==> src/rtl/uart_pkg.sv <==
// Shared widths and types for the UART receive-to-loader word path.
package uart_pkg;
  localparam int BYTE_W         = 8;
  localparam int WORD_W         = 32;
  localparam int BYTES_PER_WORD = 4;

  typedef logic [BYTE_W-1:0] byte_t;
  typedef logic [WORD_W-1:0] word_t;
endpackage

==> src/rtl/word_fifo.sv <==
// Synchronous show-ahead FIFO; head/level update the cycle after push/pop.
// A push while full is accepted only when a pop frees the slot in the same cycle.
module word_fifo #(
  parameter int  DEPTH = 16,
  parameter int  W     = 32,
  localparam int AW    = $clog2(DEPTH),
  localparam int PW    = AW + 1
) (
  input  logic          clk,
  input  logic          rst,
  input  logic          flush,
  input  logic          push,
  input  logic [W-1:0]  push_data,
  input  logic          pop,
  output logic          full,
  output logic          empty,
  output logic [PW-1:0] level,
  output logic [W-1:0]  head
);
  logic [W-1:0]  mem [DEPTH];
  logic [PW-1:0] wr_ptr;
  logic [PW-1:0] rd_ptr;
  logic          do_push;
  logic          do_pop;

  // Pointers carry one extra bit so full and empty are distinguishable.
  assign level   = wr_ptr - rd_ptr;
  assign full    = (level == PW'(DEPTH));
  assign empty   = (level == '0);
  assign do_pop  = pop & ~empty & ~flush;
  assign do_push = push & (~full | do_pop) & ~flush;
  assign head    = empty ? '0 : mem[rd_ptr[AW-1:0]];

  always_ff @(posedge clk) begin
    if (rst || flush) begin
      wr_ptr <= '0;
      rd_ptr <= '0;
    end else begin
      if (do_push) wr_ptr <= wr_ptr + 1'b1;
      if (do_pop)  rd_ptr <= rd_ptr + 1'b1;
    end
  end

  always_ff @(posedge clk) begin
    if (do_push) mem[wr_ptr[AW-1:0]] <= push_data;
  end
endmodule

==> src/rtl/uart_word_assembler.sv <==
// Packs UART bytes little-endian into 32-bit words queued for the loader; word visible 1 cycle after 4th byte.
// No backpressure to the receiver: a word completing into a full FIFO is dropped and flagged.
module uart_word_assembler
  import uart_pkg::*;
#(
  parameter int DEPTH = 16
) (
  input  logic                     clk,
  input  logic                     rst,
  input  logic                     rx_valid,
  input  logic [7:0]               rx_data,
  input  logic                     rx_ferr,
  input  logic                     flush,
  input  logic                     clr_err,
  output logic                     word_valid,
  output logic [31:0]              word_data,
  input  logic                     word_ready,
  output logic [$clog2(DEPTH):0]   level,
  output logic                     overflow,
  output logic                     ferr_seen
);
  logic [1:0]                                cnt;
  logic [(BYTES_PER_WORD-1)*BYTE_W-1:0]      hold;
  logic                                      good;
  logic                                      bad;
  logic                                      last;
  logic                                      push_word;
  logic                                      pop;
  logic                                      fifo_full;
  logic                                      fifo_empty;
  logic                                      ovf_evt;
  word_t                                     push_data;
  word_t                                     head;

  // Flush swallows any byte strobe arriving in the same cycle.
  assign good      = rx_valid & ~rx_ferr & ~flush;
  assign bad       = rx_valid &  rx_ferr & ~flush;
  assign last      = (cnt == 2'(BYTES_PER_WORD - 1));
  assign push_word = good & last;
  assign push_data = {rx_data, hold};
  assign pop       = word_valid & word_ready;
  assign ovf_evt   = push_word & fifo_full & ~pop;

  always_ff @(posedge clk) begin
    if (rst) begin
      cnt       <= '0;
      hold      <= '0;
      overflow  <= 1'b0;
      ferr_seen <= 1'b0;
    end else begin
      if (flush || bad) begin
        cnt <= '0;
      end else if (good) begin
        cnt <= last ? 2'd0 : cnt + 2'd1;
        case (cnt)
          2'd0:    hold[7:0]   <= rx_data;
          2'd1:    hold[15:8]  <= rx_data;
          2'd2:    hold[23:16] <= rx_data;
          default: ;
        endcase
      end
      // A new error event in the same cycle as clr_err wins.
      overflow  <= (overflow  & ~clr_err) | ovf_evt;
      ferr_seen <= (ferr_seen & ~clr_err) | bad;
    end
  end

  word_fifo #(
    .DEPTH (DEPTH),
    .W     (WORD_W)
  ) u_fifo (
    .clk       (clk),
    .rst       (rst),
    .flush     (flush),
    .push      (push_word),
    .push_data (push_data),
    .pop       (pop),
    .full      (fifo_full),
    .empty     (fifo_empty),
    .level     (level),
    .head      (head)
  );

  assign word_valid = ~fifo_empty;
  assign word_data  = head;
endmodule

==> config.mk <==
export PLATFORM = asap7
export DESIGN_NAME = uart_word_assembler
export DESIGN_NICKNAME = d
export VERILOG_FILES = /design/src/rtl/uart_pkg.sv /design/src/rtl/word_fifo.sv /design/src/rtl/uart_word_assembler.sv
export SDC_FILE = /design/constraint.sdc
export NUM_CORES = 1
export LEC_CHECK = 0
export ABC_AREA = 1
export BUFFER_PORTS_ARGS = -buffer_cell BUFx4_ASAP7_75t_R
export CAP_MARGIN = 40
export CORE_UTILIZATION = 40
export CORNER = TC
export CTS_CLUSTER_DIAMETER = 15
export DETAILED_ROUTE_END_ITERATION = 10
export PLACE_DENSITY_LB_ADDON = 0.05
export SLEW_MARGIN = 20
export SYNTH_ARGS = -nofsm -noshare
export SYNTH_HDL_FRONTEND = slang
export SYNTH_HIERARCHICAL = 1
export SYNTH_MINIMUM_KEEP_SIZE = 0
export SYNTH_SLANG_ARGS = --single-unit
export TNS_END_PERCENT = 5
==> constraint.sdc <==
# times in ps, capacitances in fF
create_clock -name clk -period 1280 [get_ports clk]
set_input_delay 64 -clock clk [delete_from_list [all_inputs] [get_ports clk]]
set_output_delay 64 -clock clk [all_outputs]
set_load 0.5 [all_outputs]
==> results of run 1 <==
## cell usage after synthesis, types with 14 or more instances
cell type,n
AO21x1,738
BUFx12f,53
NAND3x2,446
NAND3x1,83
BUFx4,39
NAND2x2,454
OAI21x1,502
AND3x1,16
INVx1,547
NAND2x1,100
BUFx2,258
BUFx5,14
BUFx3,37
AOI21x1,75
DFFHQNx1,554
NOR2x1,27
## worst max-delay path, cell delays in order, from the launching register on
cell and delay (ps):
DFFHQNx1 85, INVx3 27, NOR2x2 20, FAx1 39, OAI21x1 32, INVx1 24, OAI21x1 13, AOI21x1 20
NAND2x1 20, INVx2 50, NOR2x1 38, INVx1 34, AOI21x1 29, BUFx10 56, BUFx6f 63, BUFx24 45
BUFx24 36, NAND3x2 26, NAND2x2 12
## final cells by class
cell class,instances,area [µm²]
Fill cell,6811,860
Multi-Input combinational cell,2486,360
Sequential cell,554,162
Timing Repair Buffer,174,26.1
Inverter,560,25.6
Clock buffer,58,15.7
Tap cell,353,10.3
Clock inverter,7,0.831
## layout by cell type, fill, tap and decap left out, drive strengths merged, types with 3 or more instances in the layout
master / count
AND3: 16
XOR2: 10
INV: 566
AO21: 738
OR3: 10
NAND3: 529
NAND2: 554
DFFHQN: 554
OAI21: 502
NOR2: 33
BUF: 232
AOI21: 75
OA21: 3
AND2: 10
## sequential cells by signal, summed over array words and instances, names as in the netlist, named ones only
name and flops:
u_fifo/mem 512, hold 24, u_fifo/rd_ptr 5, u_fifo/wr_ptr 5, cnt 2, ferr_seen 1
overflow 1
## power by group through the flow
stage	Clock, W	Combinational [W]	Sequential, W
5_1_grt	0.000489	0.0000191	0.000513
2_1_floorplan	0	0.0000158	0.000531
3_5_place_dp	0	0.0000185	0.000531
4_1_cts	0.000475	0.0000186	0.000515
3_3_place_gp	0	0.0000185	0.000531
6_report	0.000467	0.0000184	0.000514
## metal layers
metal,global-route usage,up-vias,routed length (µm)
M3,0.230,1155,7450
M1,-,12158,-
M7,0,-,0
M5,0.0121,2,211
M4,0.0141,120,705
M6,0,0,0
M2,0.293,20293,6940
## how the worst max path moves through the flow
| stage | slack (ps) | start | to | cells past startpoint |
|---|---|---|---|---|
| after floorplan | 772 | u_fifo/wr_ptr[0]$_SDFFE_PP0P_ | u_fifo/mem[0][18]$_DFFE_PP_ | 18 |
| after global placement | 567 | u_fifo/wr_ptr[0]$_SDFFE_PP0P_ | u_fifo/mem[8][17]$_DFFE_PP_ | 15 |
| after detailed placement | 556 | u_fifo/wr_ptr[0]$_SDFFE_PP0P_ | u_fifo/mem[8][17]$_DFFE_PP_ | 15 |
| after CTS | 546 | u_fifo/wr_ptr[0]$_SDFFE_PP0P_ | u_fifo/mem[1][5]$_DFFE_PP_ | 18 |
| after global routing | 499 | u_fifo/wr_ptr[0]$_SDFFE_PP0P_ | u_fifo/mem[8][14]$_DFFE_PP_ | 17 |
| final | 533 | u_fifo/wr_ptr[0]$_SDFFE_PP0P_ | u_fifo/mem[4][5]$_DFFE_PP_ | 18 |
## repair_timing
item	4_1_cts	5_1_grt
setup buffers	0	0
endpoints found under the hold margin	2	0
hold buffers	3	0
endpoints found under the setup margin	0	0
## through the flow
stage                     hold WS (ps)  total power [W]  instances  utilization  worst slack [ps]
final                             15.0          0.00100       4192        0.411               533
after detailed placement          61.4         0.000550       4111        0.396               556
after floorplan                   59.9         0.000547       4011            -               772
after global placement            61.2         0.000550       4094        0.392               567
after CTS                         4.08          0.00101       4179        0.407               546
after global routing              6.63          0.00102       4192        0.411               499
## kinds of logic after synthesis
| kind of cell | after synthesis | share of synthesized area |
|---|---|---|
| AO/OA/AOI/OAI | 1318 | 0.224 |
| buffers and inverters | 971 | 0.115 |
| AND/OR/NAND/NOR | 1155 | 0.382 |
| flip-flops | 554 | 0.274 |
| adder cells (fa/ha/maj) | 1 | 0.000347 |
| XOR/XNOR | 12 | 0.00327 |
==> impl_metrics.tcl, run 1 <==
set metrics [dict create \
    whs_endpoint "ferr_seen$_SDFF_PP0_" \
    arrival_ps 834 \
    slew_headroom 0.229 \
    synth_sequential_area_ratio 0.274 \
    r2r_start "u_fifo/wr_ptr[0]$_SDFFE_PP0P_" \
    wl_mm 15.3 \
    grt_max_degree 146 \
    drc 0 \
    fin_crit_ps 747 \
    postLayoutCellArea_um2 600 \
    num_vias 33728 \
    cts_tree "built" \
    finalMaxSlewViolations 0 \
    p_per_area_nw_per_um2 1670 \
    setup_tns_ps 0 \
    gp_congestion 0.544 \
    fin_crit_sh 0.584 \
    place.port_buffers 54 \
    ios 55 \
    grt_util_all_layers 0.113 \
    synth_area_per_cell_um2 0.147 \
    rr_worst_depth 18 \
    vias_per_cell 8.05 \
    syn-num-nets 4027 \
    ys_async_sr_fraction 0 \
    cp_max_fo 50 \
    area_delta_synth_final_pct 1.82 \
    r2r_end "u_fifo/mem[4][5]$_DFFE_PP_" \
    tightest_slew_ps 247 \
    dieArea_um2 1630 \
    worst_clock_skew_ps 12.5 \
    synth_top_area_frac 0.274 \
    netlist_instances 4011 \
    hold_path_class "primary input to flip-flop" \
    critPathRequiredTime_ps 1367 \
    drv_cap 0 \
    yosys.area.top_type "DFFHQNx1" \
    grt_pass1_vias 30402 \
    drive_above_1_share 0.321 \
    peakVddDrop_mv 1.16 \
    insertion_delay_ps 102 \
    placed_cell_area_um2 578 \
    power.internal_w 0.000776 \
    synth.area.top_cells "DFFHQNx1 27%, NAND3x2 22%, NAND2x2 11%, AO21x1 11%, OAI21x1 9.9%" \
    synth-seq-cells 554 \
    rsz0062_at_grt "false" \
    pwr-share-seq 0.514 \
    yosysUniqueCellTypes 32 \
    ff2ff_setup_slack_ps 533 \
    worstSetupStartpointType "flip-flop" \
    wire_per_inst_um 3.65 \
    cts_buffers 37 \
    start_util 0.403 \
    hold_start "clr_err" \
    endpoint_kind "flip-flop" \
    design.core.area_um2 1460 \
    h-tree-depth 2 \
    die_h_um 40.4 \
    ctsResizeCount 0 \
    ant_nets 0 \
    finish.net_count 3829 \
    clock_sinks 554 \
    switchingPower_w 0.000224 \
    drt_pass1_iterations 4 \
    cts.reportedPaths.clkPinSlew_ps 16 \
    grt_pass1_wl_mm 21.6 \
    n_antenna_cell 0 \
    outcome "finished, final reports clean" \
    dpl.hpwl_mm 8.77 \
    grt-ovfl-total 0 \
    die_width_um 40.4 \
    fp-row-count 141 \
    synth_area_um2 589 \
    fmax_mhz 1340 \
    drt-initial-drc-count 559 \
    setup_violations 0 \
    swShare 0.224 \
    p_leak_nw 572 \
    clockBufferDepth 3 \
    holdPathStages 5 \
    ys.flop_type "DFFHQNx1" \
    clock_power_share 0.467 \
    yosysWarnings 33 \
    p_comb_frac 0.018 \
    hold_viol_final 0 \
    crit_type "flip-flop to flip-flop" \
    clockRootBuffer "BUFx8" \
]
No activity file was read; power rests on OpenSTA's default activity.
==> run 2: changes to the inputs <==
clock period = 610 ps   (was 1280 ps; I/O delays follow)
==> run 2 against run 1 <==
Effect of this change: largest power group unchanged; final area decreased by 0.72%; clock power increased by 89%; non-clock buffer count increased by 15; power increased by 100%; hold slack got worse by 6.3 ps; cell count increased by 0.33%; critical endpoint is now word_data[18]; clock-buffer cell count increased by 4; sequential share of layout area increased by 0.20 points; core utilization decreased by 0.30 points; worst setup slack got worse by 490 ps; die area unchanged.
==> impl_metrics.tcl, run 2 (synthesis gave the netlist of run 1 again) <==
set metrics [dict create \
    outcome "finished, final reports clean" \
    largest_register_ffs 512 \
    grt_util_all_layers 0.113 \
    cts_buffers 37 \
    final_util 0.408 \
    clock_power_share 0.441 \
    grt_pass1_vias 30570 \
    cts_tree "built" \
    swShare 0.225 \
    whs_endpoint "hold[17]$_SDFFE_PP0P_" \
    path_cells "INVx2, NOR2x1, NOR2x1, AOI21x1, NAND2x1, AOI21x1, NAND2x1, INVx2, BUFx6f, AOI21x1, BUFx4" \
    clockBufferDepth 3 \
    hold_path_class "primary input to flip-flop" \
    total_power_w 0.00200 \
    hold_viol_final 0 \
    r2r_start "u_fifo/wr_ptr[2]$_SDFFE_PP0P_" \
    placed_cell_area_um2 579 \
    fp-row-count 141 \
    pwr-share-seq 0.540 \
    arrival_ps 538 \
    endpoint_kind "output port" \
    crit_type "flip-flop to output port" \
    fin_crit_sh 0.933 \
    worstSetupStartpointType "flip-flop" \
    rsz0062_at_grt "false" \
    setup_tns_ps 0 \
    drc 0 \
    num_vias 33818 \
    p_comb_frac 0.020 \
    final_common_cell "AO21x1" \
    rr_worst_depth 14 \
    worst-path-buf-inv 4 \
    die_width_um 40.4 \
    finish.net_count 3844 \
    insertion_delay_ps 98 \
    setup_violations 0 \
    critPathRequiredTime_ps 580 \
    dpl.hpwl_mm 8.50 \
    grt-ovfl-total 0 \
    design.core.area_um2 1460 \
    p_leak_nw 560 \
    switchingPower_w 0.000451 \
    grt_pass1_wl_mm 21.6 \
    ff2ff_setup_slack_ps 53 \
    n_antenna_cell 0 \
    ios 55 \
    start_util 0.403 \
    max_stage_delay_ps 104 \
    wire_per_inst_um 3.65 \
    clock_sinks 554 \
    slowest_stage "DFFHQNx1" \
    grt_max_degree 152 \
    clockRootBuffer "BUFx8" \
    slew_headroom 0.221 \
    cpLargestDelayFamily "buffers and inverters" \
    drv_cap 0 \
    power.internal_w 0.00155 \
    fin_ws_ps 41.1 \
    holdPathStages 3 \
    cts.reportedPaths.clkPinSlew_ps 18 \
    area_delta_synth_final_pct 1.09 \
    vias_per_cell 8.04 \
    final_cell_mix "738 x AO21x1, 550 x DFFHQNx1, 503 x INVx1, 502 x OAI21x1, 454 x NAND2x2" \
    finalMaxSlewViolations 0 \
    fmax_mhz 1760 \
    tightest_slew_ps 249 \
    drt_pass1_iterations 4 \
    dieArea_um2 1630 \
    cp_max_fo 34 \
    hold_start "rx_data[1]" \
    postLayoutCellArea_um2 595 \
    p_per_area_nw_per_um2 3360 \
    gp_congestion 0.544 \
    h-tree-depth 2 \
    fin_crit_ps 569 \
    wl_mm 15.3 \
    pre_cts_slack_ps 76.8 \
    drt-initial-drc-count 522 \
    peakVddDrop_mv 1.61 \
    ant_nets 0 \
    cp_common_cell "AOI21x1" \
    die_h_um 40.4 \
    r2r_end "u_fifo/mem[3][6]$_DFFE_PP_" \
    drive_above_1_share 0.324 \
    worst_clock_skew_ps 9.99 \
    place.port_buffers 54 \
]
run 2: final cells by class:
cell class	instances	area, µm²
timing repair buffer	189	24.1
fill	6823	864
multi-input combinational	2486	360
clock buffer	62	13.9
inverter	560	25.6
tap	353	10.3
sequential	554	162
clock inverter	2	0.146
run 2: per-stage QoR:
step	hold WS [ps]	instances
global placement	61.0	4125
finish	8.69	4206
detailed placement	61.4	4127
floorplan	41.9	4011
CTS	1.16	4203
global route	1.73	4206
run 2: worst max-delay path by stage:
stage                                  start                      endpoint  cells after the start
6_report       u_fifo/wr_ptr[2]$_SDFFE_PP0P_                 word_data[18]                     11
5_1_grt        u_fifo/wr_ptr[2]$_SDFFE_PP0P_                 word_data[18]                     11
3_5_place_dp   u_fifo/wr_ptr[2]$_SDFFE_PP0P_  u_fifo/mem[13][22]$_DFFE_PP_                     16
2_1_floorplan  u_fifo/wr_ptr[0]$_SDFFE_PP0P_   u_fifo/mem[0][18]$_DFFE_PP_                     18
4_1_cts        u_fifo/wr_ptr[2]$_SDFFE_PP0P_                  word_data[7]                     11
3_3_place_gp   u_fifo/rd_ptr[1]$_SDFFE_PP0P_  u_fifo/mem[14][22]$_DFFE_PP_                     15
run 2: routing by layer:
metal,vias up,share of wire,GRT usage,wire (µm)
M7,-,0,0,0
M6,0,0,0,0
M5,4,0.013,0.0113,194
M4,117,0.052,0.0166,794
M3,1280,0.49,0.232,7510
M2,20224,0.45,0.290,6840
M1,12193,-,-,-
run 2: repair_timing:
item,in CTS,in global routing
gates resized for setup,0,0
hold buffers,12,0
endpoints found under the setup margin,0,0
setup buffers,0,0
endpoints found under the hold margin,44,0
run 2: tightest hold or removal path, cell delays in order:
cell	delay (ps)
BUFx4	40
NAND3x1	35
AOI21x1	11
run 2: power by group through the flow:
| stage | Combinational (W) | Sequential [W] | Clock [W] |
|---|---|---|---|
| 6_report | 0.0000391 | 0.00108 | 0.000882 |
| 5_1_grt | 0.0000407 | 0.00108 | 0.000928 |
| 4_1_cts | 0.0000396 | 0.00108 | 0.000897 |
| 3_5_place_dp | 0.0000382 | 0.00112 | 0 |
| 3_3_place_gp | 0.0000382 | 0.00112 | 0 |
| 2_1_floorplan | 0.0000327 | 0.00111 | 0 |
==> run 3: changes to the inputs <==
SYNTH_HIERARCHICAL = unset   (was 1)
SYNTH_MINIMUM_KEEP_SIZE = unset   (was 0)
==> run 3 against run 2 <==
Effect of this change: flip-flop and latch count is the same; fmax shrank 2.1%; power grew 1.8%; clock-buffer cell count shrank 10; largest cell class unchanged; synthesized area shrank 10%; critical endpoint is now word_data[0]; global-route usage grew 0.18 points; core utilization is essentially flat.
==> impl_metrics.tcl, run 3 <==
set metrics [dict create \
    cts.reportedPaths.clkPinSlew_ps 20 \
    h-tree-depth 2 \
    final_common_cell "AO21x1" \
    yosysUniqueCellTypes 32 \
    yosys.area.top_type "DFFHQNx1" \
    synth_sequential_area_ratio 0.306 \
    clockBufferDepth 3 \
    drv_cap 0 \
    vias_per_cell 8.17 \
    whs_endpoint "cnt[1]$_SDFFE_PP0P_" \
    place.port_buffers 54 \
    ios 55 \
    p_per_area_nw_per_um2 3810 \
    switchingPower_w 0.000452 \
    yosysWarnings 1 \
    final_util 0.408 \
    wire_per_inst_um 3.43 \
    finish.net_count 3818 \
    setup_violations 0 \
    start_util 0.402 \
    cts_tree "built" \
    cts_buffers 36 \
    syn-num-nets 3957 \
    die_h_um 38.3 \
    final_cell_mix "705 x AO21x1, 567 x INVx1, 550 x DFFHQNx1, 487 x OAI21x1, 370 x NAND3x1" \
    ant_nets 0 \
    num_vias 34019 \
    yosysMostFrequentCell "AO21x1" \
    design.core.area_um2 1310 \
    p_comb_frac 0.018 \
    cp-startpoint "u_fifo.rd_ptr[0]$_SDFFE_PP0P_" \
    pwr-share-seq 0.530 \
    arrival_ps 551 \
    ff2ff_setup_slack_ps 62 \
    fp-row-count 134 \
    ys_async_sr_fraction 0 \
    r2r_end "u_fifo.mem[6][7]$_DFFE_PP_" \
    worst_clock_skew_ps 9.82 \
    crit_type "flip-flop to output port" \
    r2r_start "u_fifo.rd_ptr[0]$_SDFFE_PP0P_" \
    grt_pass1_wl_mm 20.4 \
    clock_sinks 554 \
    endpoint_kind "output port" \
    worstSetupStartpointType "flip-flop" \
    fmax_mhz 1720 \
    grt_pass1_vias 31140 \
    netlist_instances 3941 \
    ys.flop_type "DFFHQNx1" \
    fin_crit_sh 0.953 \
    dpl.hpwl_mm 8.27 \
    drc 0 \
    holdPathStages 5 \
    rr_worst_depth 14 \
    synth_common_cells "705 x AO21x1, 585 x INVx1, 554 x DFFHQNx1" \
    synth.area.top_cells "DFFHQNx1 31%, AO21x1 12%, NAND3x1 11%, OAI21x1 11%, NAND2x2 8.7%" \
    grt_util_all_layers 0.115 \
    synth-seq-cells 554 \
    gp_congestion 0.553 \
    area_delta_synth_final_pct 1.31 \
    hold_start "rx_valid" \
    hold_path_class "primary input to flip-flop" \
    fin_crit_ps 581 \
    outcome "finished, final reports clean" \
    peakVddDrop_mv 1.98 \
    total_power_w 0.00204 \
    setup_tns_ps 0 \
    rsz0062_at_grt "false" \
    grt-ovfl-total 0 \
    clock_power_share 0.453 \
    finalMaxSlewViolations 0 \
    drt-initial-drc-count 485 \
    synth_area_per_cell_um2 0.134 \
    die_width_um 38.3 \
    dieArea_um2 1470 \
    hold_viol_final 0 \
    power.internal_w 0.00159 \
    cp_max_fo 32 \
    grt_max_degree 201 \
    insertion_delay_ps 98 \
    p_leak_nw 515 \
    drive_above_1_share 0.206 \
    drt_pass1_iterations 4 \
    slew_headroom 0.136 \
    n_antenna_cell 0 \
    wl_mm 14.3 \
    synth_area_um2 528 \
    swShare 0.222 \
    tightest_slew_ps 277 \
    largest_register_ffs 512 \
    critPathRequiredTime_ps 580 \
    clockRootBuffer "BUFx8" \
    synth_top_area_frac 0.306 \
]
==> run 3: cell types whose count changed after synthesis, moves of 14 or more <==
cell / before / now
NAND3x2: 446 / 110
OA211x2: 0 / 16
NAND3x1: 83 / 370
BUFx6f: 6 / 20
OA21x2: 3 / 20
NAND2x2: 454 / 316
NAND2x1: 100 / 213
AOI21x1: 75 / 110
AO21x1: 738 / 705
OAI21x1: 502 / 487
BUFx2: 258 / 229
INVx1: 547 / 585
BUFx4: 39 / 6
BUFx4f: 4 / 29
==> run 3: what timing repair did <==
item / 4_1_cts / 5_1_grt
endpoints found under the setup margin: 0 / 20
endpoints found under the hold margin: 87 / 0
hold buffers: 25 / 0
gates resized for setup: 0 / 1
setup buffers: 0 / 3
==> run 3: worst max-delay path by stage <==
| stage | to | cells after the start |
|---|---|---|
| floorplan | u_fifo.mem[10][10]$_DFFE_PP_ | 15 |
| global placement | u_fifo.mem[10][1]$_DFFE_PP_ | 14 |
| detailed placement | u_fifo.mem[5][7]$_DFFE_PP_ | 14 |
| CTS | word_data[0] | 12 |
| global route | word_data[0] | 12 |
| finish | word_data[0] | 12 |
==> run 3: kinds of logic (layout without fill, tap and decap cells) <==
group / after synthesis / in the layout / synth area share
xor gates and xnor gates: 13 / 13 / 0.00400
and+or+nand+nor: 1060 / 1060 / 0.304
adders and majority gates: 1 / 1 / 0.000387
buffers and inverters: 973 / 859 / 0.129
AOI/OAI and AO/OA: 1340 / 1340 / 0.257
DFF: 554 / 554 / 0.306
==> run 3: power groups by stage <==
stage / clock network [W] / logic, W / registers [W]
2_1_floorplan: 0 / 0.0000260 / 0.00112
3_3_place_gp: 0 / 0.0000320 / 0.00112
3_5_place_dp: 0 / 0.0000322 / 0.00112
4_1_cts: 0.000934 / 0.0000347 / 0.00108
5_1_grt: 0.000968 / 0.0000369 / 0.00108
6_report: 0.000923 / 0.0000358 / 0.00108
==> run 3: through the flow <==
stage	std cells	worst slack [ps]	hold WS, ps	instance area [µm²]
finish	4163	28.8	12.2	535
floorplan	3941	196	25.2	528
detailed placement	4062	105	51.0	516
global route	4163	1.94	4.13	535
CTS	4150	12.9	1.81	533
global placement	4058	104	50.9	515
==> run 3: worst max-delay path, cell delays in order (launching register included) <==
cell and delay (ps):
DFFHQNx1 65, INVx1 26, NAND2x1 22, INVx1 18, FAx1 33, NOR2x1 26
OAI21x1 18, XNOR2x2 44, NAND2x1 28, INVx2 12, BUFx6f 30, AOI21x1 53
BUFx4 39
==> run 3: layout make-up <==
cell class | count | area (µm²)
clock buffer | 52 | 14.3
clock inverter | 11 | 0.831
fill | 6282 | 778
inverter | 592 | 26.3
multi-input combinational | 2414 | 298
sequential | 554 | 162
tap | 336 | 9.80
timing repair buffer | 204 | 23.7
==> run 3: per-layer routing <==
metal	track usage	routed length, µm	up-vias
M6	0	0	0
M1	-	-	12341
M7	0	0	-
M3	0.247	7240	1394
M2	0.278	6030	20175
M4	0.0187	830	109
M5	0.0115	173	0
